The PDK used here is IHP SG13G2 with a modified .lib file: the timing, capacitance and power values were changed, while the .lef, .gds and wire RC files are unchanged. All results below are for the modified .lib, and differ from what the original PDK gives.

--- src/rtl/iram_axi_arb_if.sv ---
// ============================================================================
// iram_axi_arb_if : one AXI4-Lite port (aw/w/b/ar/r) with master/slave views
// Rev 1.0
// ============================================================================
`default_nettype none

interface iram_axi_arb_if;
  logic [31:0] awaddr;
  logic [2:0]  awprot;
  logic        awvalid;
  logic        awready;
  logic [31:0] wdata;
  logic [3:0]  wstrb;
  logic        wvalid;
  logic        wready;
  logic [1:0]  bresp;
  logic        bvalid;
  logic        bready;
  logic [31:0] araddr;
  logic [2:0]  arprot;
  logic        arvalid;
  logic        arready;
  logic [31:0] rdata;
  logic [1:0]  rresp;
  logic        rvalid;
  logic        rready;

  modport master (
    output awaddr, awprot, awvalid, input awready,
    output wdata, wstrb, wvalid, input wready,
    input  bresp, bvalid, output bready,
    output araddr, arprot, arvalid, input arready,
    input  rdata, rresp, rvalid, output rready
  );

  modport slave (
    input  awaddr, awprot, awvalid, output awready,
    input  wdata, wstrb, wvalid, output wready,
    output bresp, bvalid, input bready,
    input  araddr, arprot, arvalid, output arready,
    output rdata, rresp, rvalid, input rready
  );
endinterface

`default_nettype wire

--- src/rtl/iram_axi_arb.sv ---
// ============================================================================
// iram_axi_arb : round-robin arbiter, two AXI4-Lite masters onto the IRAM port
// Rev 1.0
// ============================================================================
`default_nettype none

module iram_axi_arb (
  input  logic           clk,
  input  logic           rst_n,
  iram_axi_arb_if.slave  m0,
  iram_axi_arb_if.slave  m1,
  iram_axi_arb_if.master s,
  output logic [1:0]     grant_o
);

  typedef enum logic [2:0] {
    IDLE  = 3'd0,
    WADDR = 3'd1,
    WRESP = 3'd2,
    RADDR = 3'd3,
    RDATA = 3'd4
  } state_t;

  state_t r_state, w_state_nxt;
  logic   r_owner, w_owner_nxt;
  logic   r_last_owner, w_last_owner_nxt;
  logic   w_wr_req0, w_wr_req1, w_req0, w_req1, w_pick;

  logic [31:0] w_g_awaddr, w_g_wdata, w_g_araddr;
  logic [2:0]  w_g_awprot, w_g_arprot;
  logic [3:0]  w_g_wstrb;
  logic        w_g_awvalid, w_g_wvalid, w_g_bready, w_g_arvalid, w_g_rready;

  logic        w_gm_awready, w_gm_wready, w_gm_bvalid, w_gm_arready, w_gm_rvalid;
  logic [1:0]  w_gm_bresp, w_gm_rresp;
  logic [31:0] w_gm_rdata;

  assign w_wr_req0 = m0.awvalid & m0.wvalid;
  assign w_wr_req1 = m1.awvalid & m1.wvalid;
  assign w_req0    = w_wr_req0 | m0.arvalid;
  assign w_req1    = w_wr_req1 | m1.arvalid;

  assign w_g_awaddr  = r_owner ? m1.awaddr  : m0.awaddr;
  assign w_g_awprot  = r_owner ? m1.awprot  : m0.awprot;
  assign w_g_awvalid = r_owner ? m1.awvalid : m0.awvalid;
  assign w_g_wdata   = r_owner ? m1.wdata   : m0.wdata;
  assign w_g_wstrb   = r_owner ? m1.wstrb   : m0.wstrb;
  assign w_g_wvalid  = r_owner ? m1.wvalid  : m0.wvalid;
  assign w_g_bready  = r_owner ? m1.bready  : m0.bready;
  assign w_g_araddr  = r_owner ? m1.araddr  : m0.araddr;
  assign w_g_arprot  = r_owner ? m1.arprot  : m0.arprot;
  assign w_g_arvalid = r_owner ? m1.arvalid : m0.arvalid;
  assign w_g_rready  = r_owner ? m1.rready  : m0.rready;

  always_ff @(posedge clk or negedge rst_n) begin
    if (!rst_n) begin
      r_state      <= IDLE;
      r_owner      <= 1'b0;
      r_last_owner <= 1'b1;
    end else begin
      r_state      <= w_state_nxt;
      r_owner      <= w_owner_nxt;
      r_last_owner <= w_last_owner_nxt;
    end
  end

  always_comb begin
    w_state_nxt      = r_state;
    w_owner_nxt      = r_owner;
    w_last_owner_nxt = r_last_owner;
    w_pick           = 1'b0;
    case (r_state)
      IDLE: begin
        if (w_req0 | w_req1) begin
          // On a tie the master that did not finish last goes first
          w_pick      = (w_req0 & w_req1) ? ~r_last_owner : w_req1;
          w_owner_nxt = w_pick;
          w_state_nxt = (w_pick ? w_wr_req1 : w_wr_req0) ? WADDR : RADDR;
        end
      end
      WADDR: begin
        if (!(w_g_awvalid & w_g_wvalid))
          w_state_nxt = IDLE;
        else if (s.awready & s.wready)
          w_state_nxt = WRESP;
      end
      WRESP: begin
        if (s.bvalid & w_g_bready) begin
          w_state_nxt      = IDLE;
          w_last_owner_nxt = r_owner;
        end
      end
      RADDR: begin
        if (!w_g_arvalid)
          w_state_nxt = IDLE;
        else if (s.arready)
          w_state_nxt = RDATA;
      end
      RDATA: begin
        if (s.rvalid & w_g_rready) begin
          w_state_nxt      = IDLE;
          w_last_owner_nxt = r_owner;
        end
      end
      default: w_state_nxt = IDLE;
    endcase
  end

  always_comb begin
    s.awaddr     = 32'd0;
    s.awprot     = 3'd0;
    s.awvalid    = 1'b0;
    s.wdata      = 32'd0;
    s.wstrb      = 4'd0;
    s.wvalid     = 1'b0;
    s.bready     = 1'b0;
    s.araddr     = 32'd0;
    s.arprot     = 3'd0;
    s.arvalid    = 1'b0;
    s.rready     = 1'b0;
    w_gm_awready = 1'b0;
    w_gm_wready  = 1'b0;
    w_gm_bvalid  = 1'b0;
    w_gm_bresp   = 2'd0;
    w_gm_arready = 1'b0;
    w_gm_rvalid  = 1'b0;
    w_gm_rdata   = 32'd0;
    w_gm_rresp   = 2'd0;
    case (r_state)
      WADDR: begin
        s.awaddr     = w_g_awaddr;
        s.awprot     = w_g_awprot;
        s.awvalid    = w_g_awvalid;
        s.wdata      = w_g_wdata;
        s.wstrb      = w_g_wstrb;
        s.wvalid     = w_g_wvalid;
        w_gm_awready = s.awready;
        w_gm_wready  = s.wready;
      end
      WRESP: begin
        s.bready    = w_g_bready;
        w_gm_bvalid = s.bvalid;
        w_gm_bresp  = s.bresp;
      end
      RADDR: begin
        s.araddr     = w_g_araddr;
        s.arprot     = w_g_arprot;
        s.arvalid    = w_g_arvalid;
        w_gm_arready = s.arready;
      end
      RDATA: begin
        s.rready    = w_g_rready;
        w_gm_rvalid = s.rvalid;
        w_gm_rdata  = s.rdata;
        w_gm_rresp  = s.rresp;
      end
      default: ;
    endcase
  end

  // Responses are zero in IDLE, so gating by owner alone silences the loser
  assign m0.awready = w_gm_awready & ~r_owner;
  assign m0.wready  = w_gm_wready  & ~r_owner;
  assign m0.bvalid  = w_gm_bvalid  & ~r_owner;
  assign m0.bresp   = r_owner ? 2'd0 : w_gm_bresp;
  assign m0.arready = w_gm_arready & ~r_owner;
  assign m0.rvalid  = w_gm_rvalid  & ~r_owner;
  assign m0.rdata   = r_owner ? 32'd0 : w_gm_rdata;
  assign m0.rresp   = r_owner ? 2'd0 : w_gm_rresp;

  assign m1.awready = w_gm_awready & r_owner;
  assign m1.wready  = w_gm_wready  & r_owner;
  assign m1.bvalid  = w_gm_bvalid  & r_owner;
  assign m1.bresp   = r_owner ? w_gm_bresp : 2'd0;
  assign m1.arready = w_gm_arready & r_owner;
  assign m1.rvalid  = w_gm_rvalid  & r_owner;
  assign m1.rdata   = r_owner ? w_gm_rdata : 32'd0;
  assign m1.rresp   = r_owner ? w_gm_rresp : 2'd0;

  assign grant_o = (r_state == IDLE) ? 2'b00 : (r_owner ? 2'b10 : 2'b01);

endmodule

`default_nettype wire

--- src/flat_wrapper.sv ---
// flat-port wrapper written by rule: the top's interface ports become plain ports
module iram_axi_arb_flat 
  (clk, rst_n, grant_o, m0_awaddr, m0_awprot, m0_awvalid, m0_awready, m0_wdata, m0_wstrb, m0_wvalid, m0_wready, m0_bresp, m0_bvalid, m0_bready, m0_araddr, m0_arprot, m0_arvalid, m0_arready, m0_rdata, m0_rresp, m0_rvalid, m0_rready, m1_awaddr, m1_awprot, m1_awvalid, m1_awready, m1_wdata, m1_wstrb, m1_wvalid, m1_wready, m1_bresp, m1_bvalid, m1_bready, m1_araddr, m1_arprot, m1_arvalid, m1_arready, m1_rdata, m1_rresp, m1_rvalid, m1_rready, s_awaddr, s_awprot, s_awvalid, s_awready, s_wdata, s_wstrb, s_wvalid, s_wready, s_bresp, s_bvalid, s_bready, s_araddr, s_arprot, s_arvalid, s_arready, s_rdata, s_rresp, s_rvalid, s_rready);
  iram_axi_arb_if m0_i ();
  iram_axi_arb_if m1_i ();
  iram_axi_arb_if s_i ();
  input  logic clk;
  input  logic rst_n;
  output logic [1:0] grant_o;
  input wire logic [$bits(m0_i.awaddr)-1:0] m0_awaddr;
  input wire logic [$bits(m0_i.awprot)-1:0] m0_awprot;
  input wire logic [$bits(m0_i.awvalid)-1:0] m0_awvalid;
  output wire logic [$bits(m0_i.awready)-1:0] m0_awready;
  input wire logic [$bits(m0_i.wdata)-1:0] m0_wdata;
  input wire logic [$bits(m0_i.wstrb)-1:0] m0_wstrb;
  input wire logic [$bits(m0_i.wvalid)-1:0] m0_wvalid;
  output wire logic [$bits(m0_i.wready)-1:0] m0_wready;
  output wire logic [$bits(m0_i.bresp)-1:0] m0_bresp;
  output wire logic [$bits(m0_i.bvalid)-1:0] m0_bvalid;
  input wire logic [$bits(m0_i.bready)-1:0] m0_bready;
  input wire logic [$bits(m0_i.araddr)-1:0] m0_araddr;
  input wire logic [$bits(m0_i.arprot)-1:0] m0_arprot;
  input wire logic [$bits(m0_i.arvalid)-1:0] m0_arvalid;
  output wire logic [$bits(m0_i.arready)-1:0] m0_arready;
  output wire logic [$bits(m0_i.rdata)-1:0] m0_rdata;
  output wire logic [$bits(m0_i.rresp)-1:0] m0_rresp;
  output wire logic [$bits(m0_i.rvalid)-1:0] m0_rvalid;
  input wire logic [$bits(m0_i.rready)-1:0] m0_rready;
  input wire logic [$bits(m1_i.awaddr)-1:0] m1_awaddr;
  input wire logic [$bits(m1_i.awprot)-1:0] m1_awprot;
  input wire logic [$bits(m1_i.awvalid)-1:0] m1_awvalid;
  output wire logic [$bits(m1_i.awready)-1:0] m1_awready;
  input wire logic [$bits(m1_i.wdata)-1:0] m1_wdata;
  input wire logic [$bits(m1_i.wstrb)-1:0] m1_wstrb;
  input wire logic [$bits(m1_i.wvalid)-1:0] m1_wvalid;
  output wire logic [$bits(m1_i.wready)-1:0] m1_wready;
  output wire logic [$bits(m1_i.bresp)-1:0] m1_bresp;
  output wire logic [$bits(m1_i.bvalid)-1:0] m1_bvalid;
  input wire logic [$bits(m1_i.bready)-1:0] m1_bready;
  input wire logic [$bits(m1_i.araddr)-1:0] m1_araddr;
  input wire logic [$bits(m1_i.arprot)-1:0] m1_arprot;
  input wire logic [$bits(m1_i.arvalid)-1:0] m1_arvalid;
  output wire logic [$bits(m1_i.arready)-1:0] m1_arready;
  output wire logic [$bits(m1_i.rdata)-1:0] m1_rdata;
  output wire logic [$bits(m1_i.rresp)-1:0] m1_rresp;
  output wire logic [$bits(m1_i.rvalid)-1:0] m1_rvalid;
  input wire logic [$bits(m1_i.rready)-1:0] m1_rready;
  output wire logic [$bits(s_i.awaddr)-1:0] s_awaddr;
  output wire logic [$bits(s_i.awprot)-1:0] s_awprot;
  output wire logic [$bits(s_i.awvalid)-1:0] s_awvalid;
  input wire logic [$bits(s_i.awready)-1:0] s_awready;
  output wire logic [$bits(s_i.wdata)-1:0] s_wdata;
  output wire logic [$bits(s_i.wstrb)-1:0] s_wstrb;
  output wire logic [$bits(s_i.wvalid)-1:0] s_wvalid;
  input wire logic [$bits(s_i.wready)-1:0] s_wready;
  input wire logic [$bits(s_i.bresp)-1:0] s_bresp;
  input wire logic [$bits(s_i.bvalid)-1:0] s_bvalid;
  output wire logic [$bits(s_i.bready)-1:0] s_bready;
  output wire logic [$bits(s_i.araddr)-1:0] s_araddr;
  output wire logic [$bits(s_i.arprot)-1:0] s_arprot;
  output wire logic [$bits(s_i.arvalid)-1:0] s_arvalid;
  input wire logic [$bits(s_i.arready)-1:0] s_arready;
  input wire logic [$bits(s_i.rdata)-1:0] s_rdata;
  input wire logic [$bits(s_i.rresp)-1:0] s_rresp;
  input wire logic [$bits(s_i.rvalid)-1:0] s_rvalid;
  output wire logic [$bits(s_i.rready)-1:0] s_rready;
  assign m0_i.awaddr = m0_awaddr;
  assign m0_i.awprot = m0_awprot;
  assign m0_i.awvalid = m0_awvalid;
  assign m0_awready = m0_i.awready;
  assign m0_i.wdata = m0_wdata;
  assign m0_i.wstrb = m0_wstrb;
  assign m0_i.wvalid = m0_wvalid;
  assign m0_wready = m0_i.wready;
  assign m0_bresp = m0_i.bresp;
  assign m0_bvalid = m0_i.bvalid;
  assign m0_i.bready = m0_bready;
  assign m0_i.araddr = m0_araddr;
  assign m0_i.arprot = m0_arprot;
  assign m0_i.arvalid = m0_arvalid;
  assign m0_arready = m0_i.arready;
  assign m0_rdata = m0_i.rdata;
  assign m0_rresp = m0_i.rresp;
  assign m0_rvalid = m0_i.rvalid;
  assign m0_i.rready = m0_rready;
  assign m1_i.awaddr = m1_awaddr;
  assign m1_i.awprot = m1_awprot;
  assign m1_i.awvalid = m1_awvalid;
  assign m1_awready = m1_i.awready;
  assign m1_i.wdata = m1_wdata;
  assign m1_i.wstrb = m1_wstrb;
  assign m1_i.wvalid = m1_wvalid;
  assign m1_wready = m1_i.wready;
  assign m1_bresp = m1_i.bresp;
  assign m1_bvalid = m1_i.bvalid;
  assign m1_i.bready = m1_bready;
  assign m1_i.araddr = m1_araddr;
  assign m1_i.arprot = m1_arprot;
  assign m1_i.arvalid = m1_arvalid;
  assign m1_arready = m1_i.arready;
  assign m1_rdata = m1_i.rdata;
  assign m1_rresp = m1_i.rresp;
  assign m1_rvalid = m1_i.rvalid;
  assign m1_i.rready = m1_rready;
  assign s_awaddr = s_i.awaddr;
  assign s_awprot = s_i.awprot;
  assign s_awvalid = s_i.awvalid;
  assign s_i.awready = s_awready;
  assign s_wdata = s_i.wdata;
  assign s_wstrb = s_i.wstrb;
  assign s_wvalid = s_i.wvalid;
  assign s_i.wready = s_wready;
  assign s_i.bresp = s_bresp;
  assign s_i.bvalid = s_bvalid;
  assign s_bready = s_i.bready;
  assign s_araddr = s_i.araddr;
  assign s_arprot = s_i.arprot;
  assign s_arvalid = s_i.arvalid;
  assign s_i.arready = s_arready;
  assign s_i.rdata = s_rdata;
  assign s_i.rresp = s_rresp;
  assign s_i.rvalid = s_rvalid;
  assign s_rready = s_i.rready;
  iram_axi_arb u_core (.clk(clk), .rst_n(rst_n), .m0(m0_i), .m1(m1_i), .s(s_i), .grant_o(grant_o));
endmodule
--- config.mk ---
export PLATFORM = ihp-sg13g2
export DESIGN_NAME = iram_axi_arb_flat
export DESIGN_NICKNAME = d
export VERILOG_FILES = /design/src/rtl/iram_axi_arb_if.sv /design/src/rtl/iram_axi_arb.sv /design/src/flat_wrapper.sv
export SDC_FILE = /design/constraint.sdc
export NUM_CORES = 1
export LEC_CHECK = 0
export ABC_AREA = 1
export CORE_ASPECT_RATIO = 0.9
export CORE_MARGIN = 20
export CORE_UTILIZATION = 32
export CTS_CLUSTER_DIAMETER = 80
export DETAILED_ROUTE_END_ITERATION = 10
export DONT_BUFFER_PORTS = 1
export LIB_FILES = /design/modified/sg13g2_stdcell_typ_1p20V_25C.lib
export SLEW_MARGIN = 10
export SYNTH_ARGS = -nofsm -noshare
export SYNTH_HDL_FRONTEND = slang
export SYNTH_SLANG_ARGS = --single-unit
--- constraint.sdc ---
create_clock -name clk -period 0.8 [get_ports clk]
set_input_delay 0.08 -clock clk [delete_from_list [all_inputs] [get_ports clk]]
set_output_delay 0.08 -clock clk [all_outputs]
set_load 0.05 [all_outputs]
--- ihp-sg13g2_excerpts/config.mk ---
# Some lines of ihp-sg13g2/config.mk
# A value set with ?= is a default, which the design's own settings replace.
export DONT_USE_CELLS += \
sg13g2_lgcp_1 \
sg13g2_sighold \
sg13g2_slgcp_1 \
sg13g2_dfrbp_2
export CORE_MARGIN ?= 17.5
export PLACE_DENSITY ?= 0.65
export MIN_ROUTING_LAYER    ?= Metal2
export MAX_ROUTING_LAYER    ?= Metal5
--- ihp-sg13g2_excerpts/tech.lef ---
# Some lines of ihp-sg13g2/lef/sg13g2_tech.lef
LAYER Metal2
  TYPE ROUTING ;
  DIRECTION VERTICAL ;
  PITCH 0.48 ;
  WIDTH 0.20 ;
END Metal2
LAYER Metal3
  TYPE ROUTING ;
  DIRECTION HORIZONTAL ;
  PITCH 0.42 ;
  WIDTH 0.20 ;
END Metal3
LAYER Metal4
  TYPE ROUTING ;
  DIRECTION VERTICAL ;
  PITCH 0.48 ;
  WIDTH 0.20 ;
END Metal4
LAYER Metal5
  TYPE ROUTING ;
  DIRECTION HORIZONTAL ;
  PITCH 0.42 ;
  WIDTH 0.20 ;
END Metal5
# Some lines of ihp-sg13g2/lef/sg13g2_stdcell.lef
SITE CoreSite
  CLASS CORE ;
  SIZE 0.48 BY 3.78 ;
END CoreSite
--- ihp-sg13g2_excerpts/setRC.tcl ---
# Some lines of ihp-sg13g2/setRC.tcl
# kohm/um and pF/um, for estimates until the routed wires are extracted.
set_layer_rc -layer Metal2 -resistance 2.53519E-03 -capacitance 1.69121E-04
set_layer_rc -layer Metal3 -resistance 1.54329E-03 -capacitance 1.82832E-04
set_layer_rc -layer Metal4 -resistance 6.31424E-04 -capacitance 1.66454E-04
set_layer_rc -layer Metal5 -resistance 6.84051E-04 -capacitance 8.57431E-05
set_wire_rc -signal -resistance 2.07259E-03 -capacitance 1.73072E-04
set_wire_rc -clock -resistance 2.48603E-03 -capacitance 1.44812E-04
--- ihp-sg13g2_excerpts/modified/cells.lib ---
/* modified .lib (not the original values) */
/* An excerpt, not the whole library; the values are the modified ones that the flow read. It holds,
   for a selection of cell families, the type with the most total area after synthesis. It also
   covers part of the worst setup path after layout. Some of that path's arcs have their delay
   table, with only the index points near the path's slews and loads. Where several tables fit an
   arc's edges, the slowest sets its delay; tables that set no delay on this path are left out. The
   other tables are samples, cut to their first index points. Everything else is left out. */
/* /design/modified/sg13g2_stdcell_typ_1p20V_25C.lib (modified) */
library (sg13g2_stdcell_typ_1p20V_25C) {
  delay_model : table_lookup;
  capacitive_load_unit (1,pf);
  leakage_power_unit : "1pW";
  time_unit : "1ns";
  voltage_unit : "1V";
  nom_voltage : 1.2;
  power_lut_template (POWER_7x7ds1) {
    variable_1 : input_transition_time;
    variable_2 : total_output_net_capacitance;
  }
  lu_table_template (TIMING_DELAY_7x7ds1) {
    variable_1 : input_net_transition;
    variable_2 : total_output_net_capacitance;
  }
  cell (sg13g2_a21oi_1) {
    area : 9.072;
    cell_leakage_power : 145.386;
    pin (Y) {
      direction : "output";
      function : "!((A1*A2)+B1)";
      max_capacitance : 0.3;
      internal_power () {
        related_pin : "B1";
        rise_power (POWER_7x7ds1) {
          index_1 ("0.0186, 0.0966");
          index_2 ("0.001, 0.0234");
          values ( \
            "0.00216068, 0.00259179", \
            "0.00210341, 0.00235201" \
          );
        }
      }
    }
    pin (A1) {
      direction : "input";
      capacitance : 0.00280295;
    }
    pin (A2) {
      direction : "input";
      capacitance : 0.00283603;
    }
    pin (B1) {
      direction : "input";
      capacitance : 0.00267681;
    }
  }
  cell (sg13g2_a21oi_2) {
    area : 14.5152;
    pin (Y) {
      direction : "output";
      function : "!((A1*A2)+B1)";
      max_capacitance : 0.6;
      timing () {
        related_pin : "B1";
        timing_sense : negative_unate;
        timing_type : combinational;
        when : "(A1 * !A2)";
        cell_fall (TIMING_DELAY_7x7ds1) {
          index_1 ("0.0186, 0.0966");
          index_2 ("0.001, 0.0468");
          values ( \
            "0.0204414, 0.075388", \
            "0.0402516, 0.122388" \
          );
        }
      }
    }
    pin (A1) {
      direction : "input";
      capacitance : 0.00540613;
    }
    pin (A2) {
      direction : "input";
      capacitance : 0.00565466;
    }
    pin (B1) {
      direction : "input";
      capacitance : 0.0052453;
    }
  }
  cell (sg13g2_and2_1) {
    area : 9.072;
    cell_leakage_power : 111.464;
    pin (X) {
      direction : "output";
      function : "(A*B)";
      max_capacitance : 0.3;
      timing () {
        related_pin : "A";
        timing_sense : positive_unate;
        timing_type : combinational;
        cell_rise (TIMING_DELAY_7x7ds1) {
          index_1 ("0.0186, 0.0966, 0.174");
          index_2 ("0.001, 0.0234, 0.039");
          values ( \
            "0.0490601, 0.0999607, 0.132301", \
            "0.0728805, 0.124501, 0.156785", \
            "0.0885121, 0.140744, 0.173196" \
          );
        }
      }
    }
    pin (A) {
      direction : "input";
      capacitance : 0.0031782;
    }
    pin (B) {
      direction : "input";
      capacitance : 0.00317015;
    }
  }
  cell (sg13g2_buf_16) {
    area : 45.36;
    pin (X) {
      direction : "output";
      function : "A";
      max_capacitance : 4.8;
      timing () {
        related_pin : "A";
        timing_sense : positive_unate;
        timing_type : combinational;
        cell_fall (TIMING_DELAY_7x7ds1) {
          index_1 ("0.0186, 0.0966, 0.174");
          index_2 ("0.001, 0.3744");
          values ( \
            "0.0782724, 0.160654", \
            "0.124195, 0.208181", \
            "0.154685, 0.241204" \
          );
        }
      }
    }
    pin (A) {
      direction : "input";
      capacitance : 0.0161974;
    }
  }
  cell (sg13g2_buf_8) {
    area : 23.5872;
    cell_leakage_power : 477.956;
    pin (X) {
      direction : "output";
      function : "A";
      max_capacitance : 2.4;
      timing () {
        related_pin : "A";
        timing_sense : positive_unate;
        timing_type : combinational;
        cell_fall (TIMING_DELAY_7x7ds1) {
          index_1 ("0.0186, 0.0966");
          index_2 ("0.001, 0.1872");
          values ( \
            "0.0781706, 0.159444", \
            "0.124246, 0.207019" \
          );
        }
      }
    }
    pin (A) {
      direction : "input";
      capacitance : 0.00813749;
    }
  }
  cell (sg13g2_dfrbpq_1) {
    area : 48.9888;
    cell_leakage_power : 541.147;
    pin (Q) {
      direction : "output";
      function : "IQ";
      max_capacitance : 0.3;
    }
    pin (CLK) {
      direction : "input";
      capacitance : 0.00299125;
    }
    pin (D) {
      direction : "input";
      capacitance : 0.00153319;
    }
    pin (RESET_B) {
      direction : "input";
      capacitance : 0.00549359;
    }
    ff (IQ,IQN) {
      clear : "RESET_B'";
      clocked_on : "CLK";
      next_state : "D";
    }
  }
  cell (sg13g2_dfrbpq_2) {
    area : 50.8032;
    pin (Q) {
      direction : "output";
      function : "IQ";
      max_capacitance : 0.6;
      timing () {
        related_pin : "CLK";
        timing_sense : non_unate;
        timing_type : rising_edge;
        cell_fall (TIMING_DELAY_7x7ds1) {
          index_1 ("0.0186, 0.0966");
          index_2 ("0.001, 0.0468, 0.078");
          values ( \
            "0.150116, 0.206252, 0.237805", \
            "0.183936, 0.240007, 0.271594" \
          );
        }
      }
    }
    pin (CLK) {
      direction : "input";
      capacitance : 0.00300138;
    }
    pin (D) {
      direction : "input";
      capacitance : 0.00153714;
    }
    pin (RESET_B) {
      direction : "input";
      capacitance : 0.00554118;
    }
    ff (IQ,IQN) {
      clear : "RESET_B'";
      clocked_on : "CLK";
      next_state : "D";
    }
  }
  cell (sg13g2_inv_1) {
    area : 5.4432;
    cell_leakage_power : 65.5233;
    pin (Y) {
      direction : "output";
      function : "!(A)";
      max_capacitance : 0.3;
    }
    pin (A) {
      direction : "input";
      capacitance : 0.00246601;
    }
  }
  cell (sg13g2_inv_4) {
    area : 10.8864;
    pin (Y) {
      direction : "output";
      function : "!(A)";
      max_capacitance : 1.2;
      timing () {
        related_pin : "A";
        timing_sense : negative_unate;
        timing_type : combinational;
        cell_rise (TIMING_DELAY_7x7ds1) {
          index_1 ("0.0186, 0.0966");
          index_2 ("0.001, 0.0936");
          values ( \
            "0.015039, 0.0759686", \
            "0.0279594, 0.114142" \
          );
        }
      }
    }
    pin (A) {
      direction : "input";
      capacitance : 0.00965015;
    }
  }
  cell (sg13g2_nand2b_1) {
    area : 9.072;
    cell_leakage_power : 174.92;
    pin (Y) {
      direction : "output";
      function : "!(!A_N*B)";
      max_capacitance : 0.3;
      timing () {
        related_pin : "A_N";
        timing_sense : positive_unate;
        timing_type : combinational;
        cell_fall (TIMING_DELAY_7x7ds1) {
          index_1 ("0.0186, 0.0966");
          index_2 ("0.001, 0.0234");
          values ( \
            "0.0438552, 0.11108", \
            "0.0664007, 0.134041" \
          );
        }
      }
      internal_power () {
        related_pin : "B";
        rise_power (POWER_7x7ds1) {
          index_1 ("0.0186, 0.0966, 0.174");
          index_2 ("0.001, 0.0234");
          values ( \
            "0.00152781, 0.00164231", \
            "0.00141962, 0.00154367", \
            "0.00151713, 0.00149855" \
          );
        }
      }
    }
    pin (A_N) {
      direction : "input";
      capacitance : 0.00264577;
    }
    pin (B) {
      direction : "input";
      capacitance : 0.00356994;
    }
  }
  cell (sg13g2_nor2b_1) {
    area : 9.072;
    cell_leakage_power : 106.812;
    pin (Y) {
      direction : "output";
      function : "!(A+!B_N)";
      max_capacitance : 0.3;
      internal_power () {
        related_pin : "B_N";
        rise_power (POWER_7x7ds1) {
          index_1 ("0.0186, 0.0966");
          index_2 ("0.001, 0.0234, 0.039");
          values ( \
            "0.0028378, 0.00294658, 0.00293881", \
            "0.002773, 0.00291224, 0.00297317" \
          );
        }
      }
    }
    pin (A) {
      direction : "input";
      capacitance : 0.00280654;
    }
    pin (B_N) {
      direction : "input";
      capacitance : 0.00217529;
    }
  }
  cell (sg13g2_nor2b_2) {
    area : 12.7008;
    pin (Y) {
      direction : "output";
      function : "!(A+!B_N)";
      max_capacitance : 0.6;
      timing () {
        related_pin : "A";
        timing_sense : negative_unate;
        timing_type : combinational;
        cell_rise (TIMING_DELAY_7x7ds1) {
          index_1 ("0.0186, 0.0966");
          index_2 ("0.001, 0.0468");
          values ( \
            "0.0248847, 0.135204", \
            "0.0415573, 0.163817" \
          );
        }
      }
    }
    pin (A) {
      direction : "input";
      capacitance : 0.00544478;
    }
    pin (B_N) {
      direction : "input";
      capacitance : 0.00257325;
    }
  }
  cell (sg13g2_o21ai_1) {
    area : 9.072;
    cell_leakage_power : 106.378;
    pin (Y) {
      direction : "output";
      function : "!((A1+A2)*B1)";
      max_capacitance : 0.3;
      timing () {
        related_pin : "A1";
        timing_sense : negative_unate;
        timing_type : combinational;
        cell_rise (TIMING_DELAY_7x7ds1) {
          index_1 ("0.0186, 0.0966, 0.174");
          index_2 ("0.001, 0.0234");
          values ( \
            "0.0528048, 0.176665", \
            "0.0753252, 0.202265", \
            "0.0899684, 0.224174" \
          );
        }
      }
    }
    pin (A1) {
      direction : "input";
      capacitance : 0.00404586;
    }
    pin (A2) {
      direction : "input";
      capacitance : 0.00400872;
    }
    pin (B1) {
      direction : "input";
      capacitance : 0.00385156;
    }
  }
}
(results with the modified .lib)
# == The excerpt's cells in the synthesized netlist ==
# synth_cells_by_type
cell_type,n,total_area_um2
nand2b_1,110,997.9
a21oi_1,106,961.6
nor2b_1,106,961.6
inv_1,156,849.1
buf_8,33,778.4
dfrbpq_1,5,244.9
buf_16,2,90.7
and2_1,3,27.2
o21ai_1,3,27.2
inv_4,1,10.9
types not in the excerpt (12),161,1511.4
total,686,6461.1

# == Worst setup path after layout, arc by arc ==
# With extracted wires. A load is pins plus wire; the timer also models wire resistance, so a delay can differ from the table's value at that load.
# layout_path_start
path_type,register to output
launch_clk_at_ns,0.1500
# layout_arcs
cell_type,pins,edges,input_wire_delay_ns,input_slew_ns,output_load_pF,arc_delay_ns
dfrbpq_2,CLK to Q,rise to fall,0.0000,0.0260,0.0685,0.2308
buf_16,A to X,fall to fall,0.0007,0.1019,0.0656,0.1400
buf_16,A to X,fall to fall,0.0028,0.0374,0.0446,0.0990
buf_16,A to X,fall to fall,0.0001,0.0304,0.0662,0.0994
buf_8,A to X,fall to fall,0.0008,0.0345,0.0124,0.0925
nor2b_2,A to Y,fall to rise,0.0003,0.0257,0.0108,0.0501
a21oi_2,B1 to Y,rise to fall,0.0002,0.0491,0.0084,0.0388
nand2b_1,A_N to Y,fall to fall,0.0001,0.0531,0.0166,0.1007
inv_4,A to Y,fall to rise,0.0003,0.0750,0.0667,0.0783
# layout_capture
arrival_ns,1.0876
required_time_ns,0.7200
path_slack_ns,-0.3676

(results with the modified .lib)
==> impl_results.md <==
* Critical path class: reg2out
* Initial antenna violation count at 0
* H-Tree Level Count at 1
* CP Launch Point: u_core.r_owner
* Synth Instances at about 690
* Post-layout instance count excluding filler cells at 903
* Yosys top cell by area: sg13g2_nand2b_1
* Worst-Skew Late Latency at 0.15 ns
* Post-route ant nets at 0
* Data arrival time of the worst path at 1.09 ns
* CTS tree: done
* Maximum count of clock buffers along a single path at 2
* Number of ports placed on the die boundary at 460
* CP top delay family: buffers and inverters
* Core ar. at 19200 sq um
* Global-route wire length before repair at 46800 um
* Reg-to-reg startpoint: u_core.r_owner
* Initial Util at 33.7%
* Leak pwr at 573 nW
* Number of global-route vias before repair at roughly 5100
* Critical Path End Type: output pin
* Routed vias at ~5800
* Overflow after GRT at 0
* Portion of the clock cycle consumed by the worst path in the final layout at 146%
* Reg clk slew, reported paths at 0.03 ns
* Total number of clock tree sinks at 5
* Total Nets Final at 1169
* Failing checks: negative setup slack
* Class of the tightest hold or removal check: in2async
* Clock skew at 0.000641 ns
* Count of input and output buffers at 0
* Max-cap violations at 0
* Power per Cell Area at 1520 nW/um^2
* Startpoint types: register
* Overall routing resource usage at 13.0%
* Cell with the most instances on the worst path: sg13g2_buf_16
* Total routed wire length on the Metal2 layer at 20200 um
* CP Cell Sequence: buf_16 > buf_16 > buf_16 > buf_8 > nor2b_2 > a21oi_2 > nand2b_1 > inv_4
* Metal3 wire length at about 17000 um
* Maximum VDD drop at 0.0176 V
* Leading post-synthesis cells by cell area: sg13g2_nand2b_1 (15%), sg13g2_a21oi_1 (15%), sg13g2_nor2b_1 (15%)
* Master of the slowest instance on the critical path: sg13g2_dfrbpq_2
* Die outline area at 33200 sq um
* Chip height at between 150 and 200 um
* Final worst path period need at around 1.2 ns
* Post-detailed-routing wire length at 40500 um
* Proportion of netlist area held by the largest area contributor at 15.4%
* Cts bufs inserted at 3
* Final Hold Viols at 0
* Tapcell count at 0
* HPWL after detailed placement at 25800 um
* Crit-path max cell delay at 0.23 ns
* Crit path buf inv count at 5
* Total inserted antenna cells at 0
* Unrepaired setup endpoints after global routing: true
* Post-synthesis register bit count at 5
* Routed vias/inst at 6.41
* Final standard cell area without fillers at 14300 sq um
* Rows at 34
* Synthesis-to-layout area growth at 121%
* Fmax at 0.856 GHz
* Worst slew margin at slightly above 90%
* Worst slew pin tran at between 0.2 and 0.25 ns
* Area after detailed placement at 9610 sq um
* Total placed cells including tap cells at 854
* Minimum setup slack in the final design at -0.368 ns
* Yosys warns at 1
* Synth Net Count at 951
* Netlist area before placement at 6460 sq um
* Max-fanout violation count at 0
* Chip width at 190 um
* Total setup violations reported at the end of the flow at 200
* Share of post-route cells with drive strength above 1 at between 60 and 70%
* Mean routed wirelength per cell at 44.9 um
* Critical path data required time at 0.72 ns
* Pin count of the biggest net entering global routing at 9
* DRT iter0 DRCs at a little under 500
* Root buffer cell: sg13g2_buf_8
* Number of pins exceeding their max-slew limit in the final report at 0
* DRT Pass-1 Iters at 5
* Share of synthesized area occupied by flip-flops and latches at 3.79%
* Amount of wire on Metal4 after detailed routing at ~3500 um
* Weighted congestion at the end of routability-driven global placement at 0.683
* Netlist cell types at 22
* Average instance area after synthesis at 9.42 sq um
* Number of hold buffers added after cts at 0
* Final core occ at 74.6%
* Largest fanout of any net on the critical path at 8
* Run status: complete, but fails checks
* Number of design rule violations left after detail routing at 0
[final timing paths]
| kind | cells past startpoint | end | slack [ns] |
|---|---|---|---|
| setup / recovery | 8 | s_awaddr[30] | -0.37 |
| hold / removal | 0 | u_core.r_state[2] | 0.02 |
| setup reg to reg | 10 | u_core.r_state[2] | -0.20 |
| hold reg to reg | 2 | u_core.r_last_owner | 0.26 |
| max in group asynchronous | 0 | u_core.r_state[0] | 0.77 |
| min in group clk | 5 | u_core.r_last_owner | 0.13 |
[cell usage in the layout (no fill, tap or decap)]
master             n
sg13g2_a21oi_1    53
sg13g2_a21oi_2    53
sg13g2_and2_2      3
sg13g2_buf_1      42
sg13g2_buf_16     63
sg13g2_buf_2      13
sg13g2_buf_4       6
sg13g2_buf_8     148
sg13g2_dfrbpq_1    2
sg13g2_dfrbpq_2    3
sg13g2_inv_1      44
sg13g2_inv_16      1
sg13g2_inv_2       1
sg13g2_inv_4      90
sg13g2_inv_8      23
sg13g2_nand2_1    16
sg13g2_nand2_2    24
sg13g2_nand2b_1   82
sg13g2_nand2b_2   29
sg13g2_nand3_1     2
sg13g2_nor2_1      2
sg13g2_nor2_2      6
sg13g2_nor2b_1    58
sg13g2_nor2b_2    48
sg13g2_nor3_2     88
sg13g2_o21ai_1     3
[cells in the mapped netlist, drive strengths merged]
cell / count
nor2: 8
inv: 159
and2: 3
dfrbpq: 5
nand2: 40
nor3: 88
a21oi: 106
nor2b: 106
o21ai: 3
nand2b: 111
nand3: 2
buf: 55
[logic make-up (layout without fill, tap and decap cells)]
logic type      count (synthesis)  after routing  synth area share, %
compound gates                109            109                 15.3
simple gates                  358            358                 50.0
buf+inv                       214            431                 30.9
flops                           5              5                 3.79
[timing repair]
action	CTS	global route
gates resized for setup	354	213
setup buffers	26	26
endpoints found under the setup margin	199	200
pin swaps	38	43
[power breakdown]
part / switching [mW] / internal [mW]
Sequential: 0.105 / 0.460
Clock: 0.0904 / 0.335
Combinational: 10.5 / 10.3
[through the flow]
step	hold slack, ns	power (mW)	setup TNS [ns]	setup slack, ns
2_1_floorplan	0.167	9.88	-15.74	-0.246
3_3_place_gp	0.173	12.6	-18.76	-0.160
3_5_place_dp	0.173	12.9	-26.53	-0.480
4_1_cts	0.0140	17.7	-49.59	-0.314
5_1_grt	0.00919	22.4	-64.09	-0.428
6_report	0.0156	21.8	-54.42	-0.368
[registers in the layout (all words and copies together), names as in the netlist]
signal,count
u_core.r_owner,1
u_core.r_state,3
u_core.r_last_owner,1
[routing by layer]
layer / share of wire, % / global-route usage (%)
Metal2: 50 / 33.0
Metal3: 42 / 19.7
Metal4: 8.5 / 0.777
Metal5: 0.12 / 0
[final cells by class]
type	instances	area (sq um)
Timing Repair Buffer	268	6770
Multi-Input combinational cell	467	5520
Fill cell	680	4880
Inverter	159	1680
Sequential cell	5	250
Clock buffer	4	85.3
No activity file was read; power rests on OpenSTA's default activity.
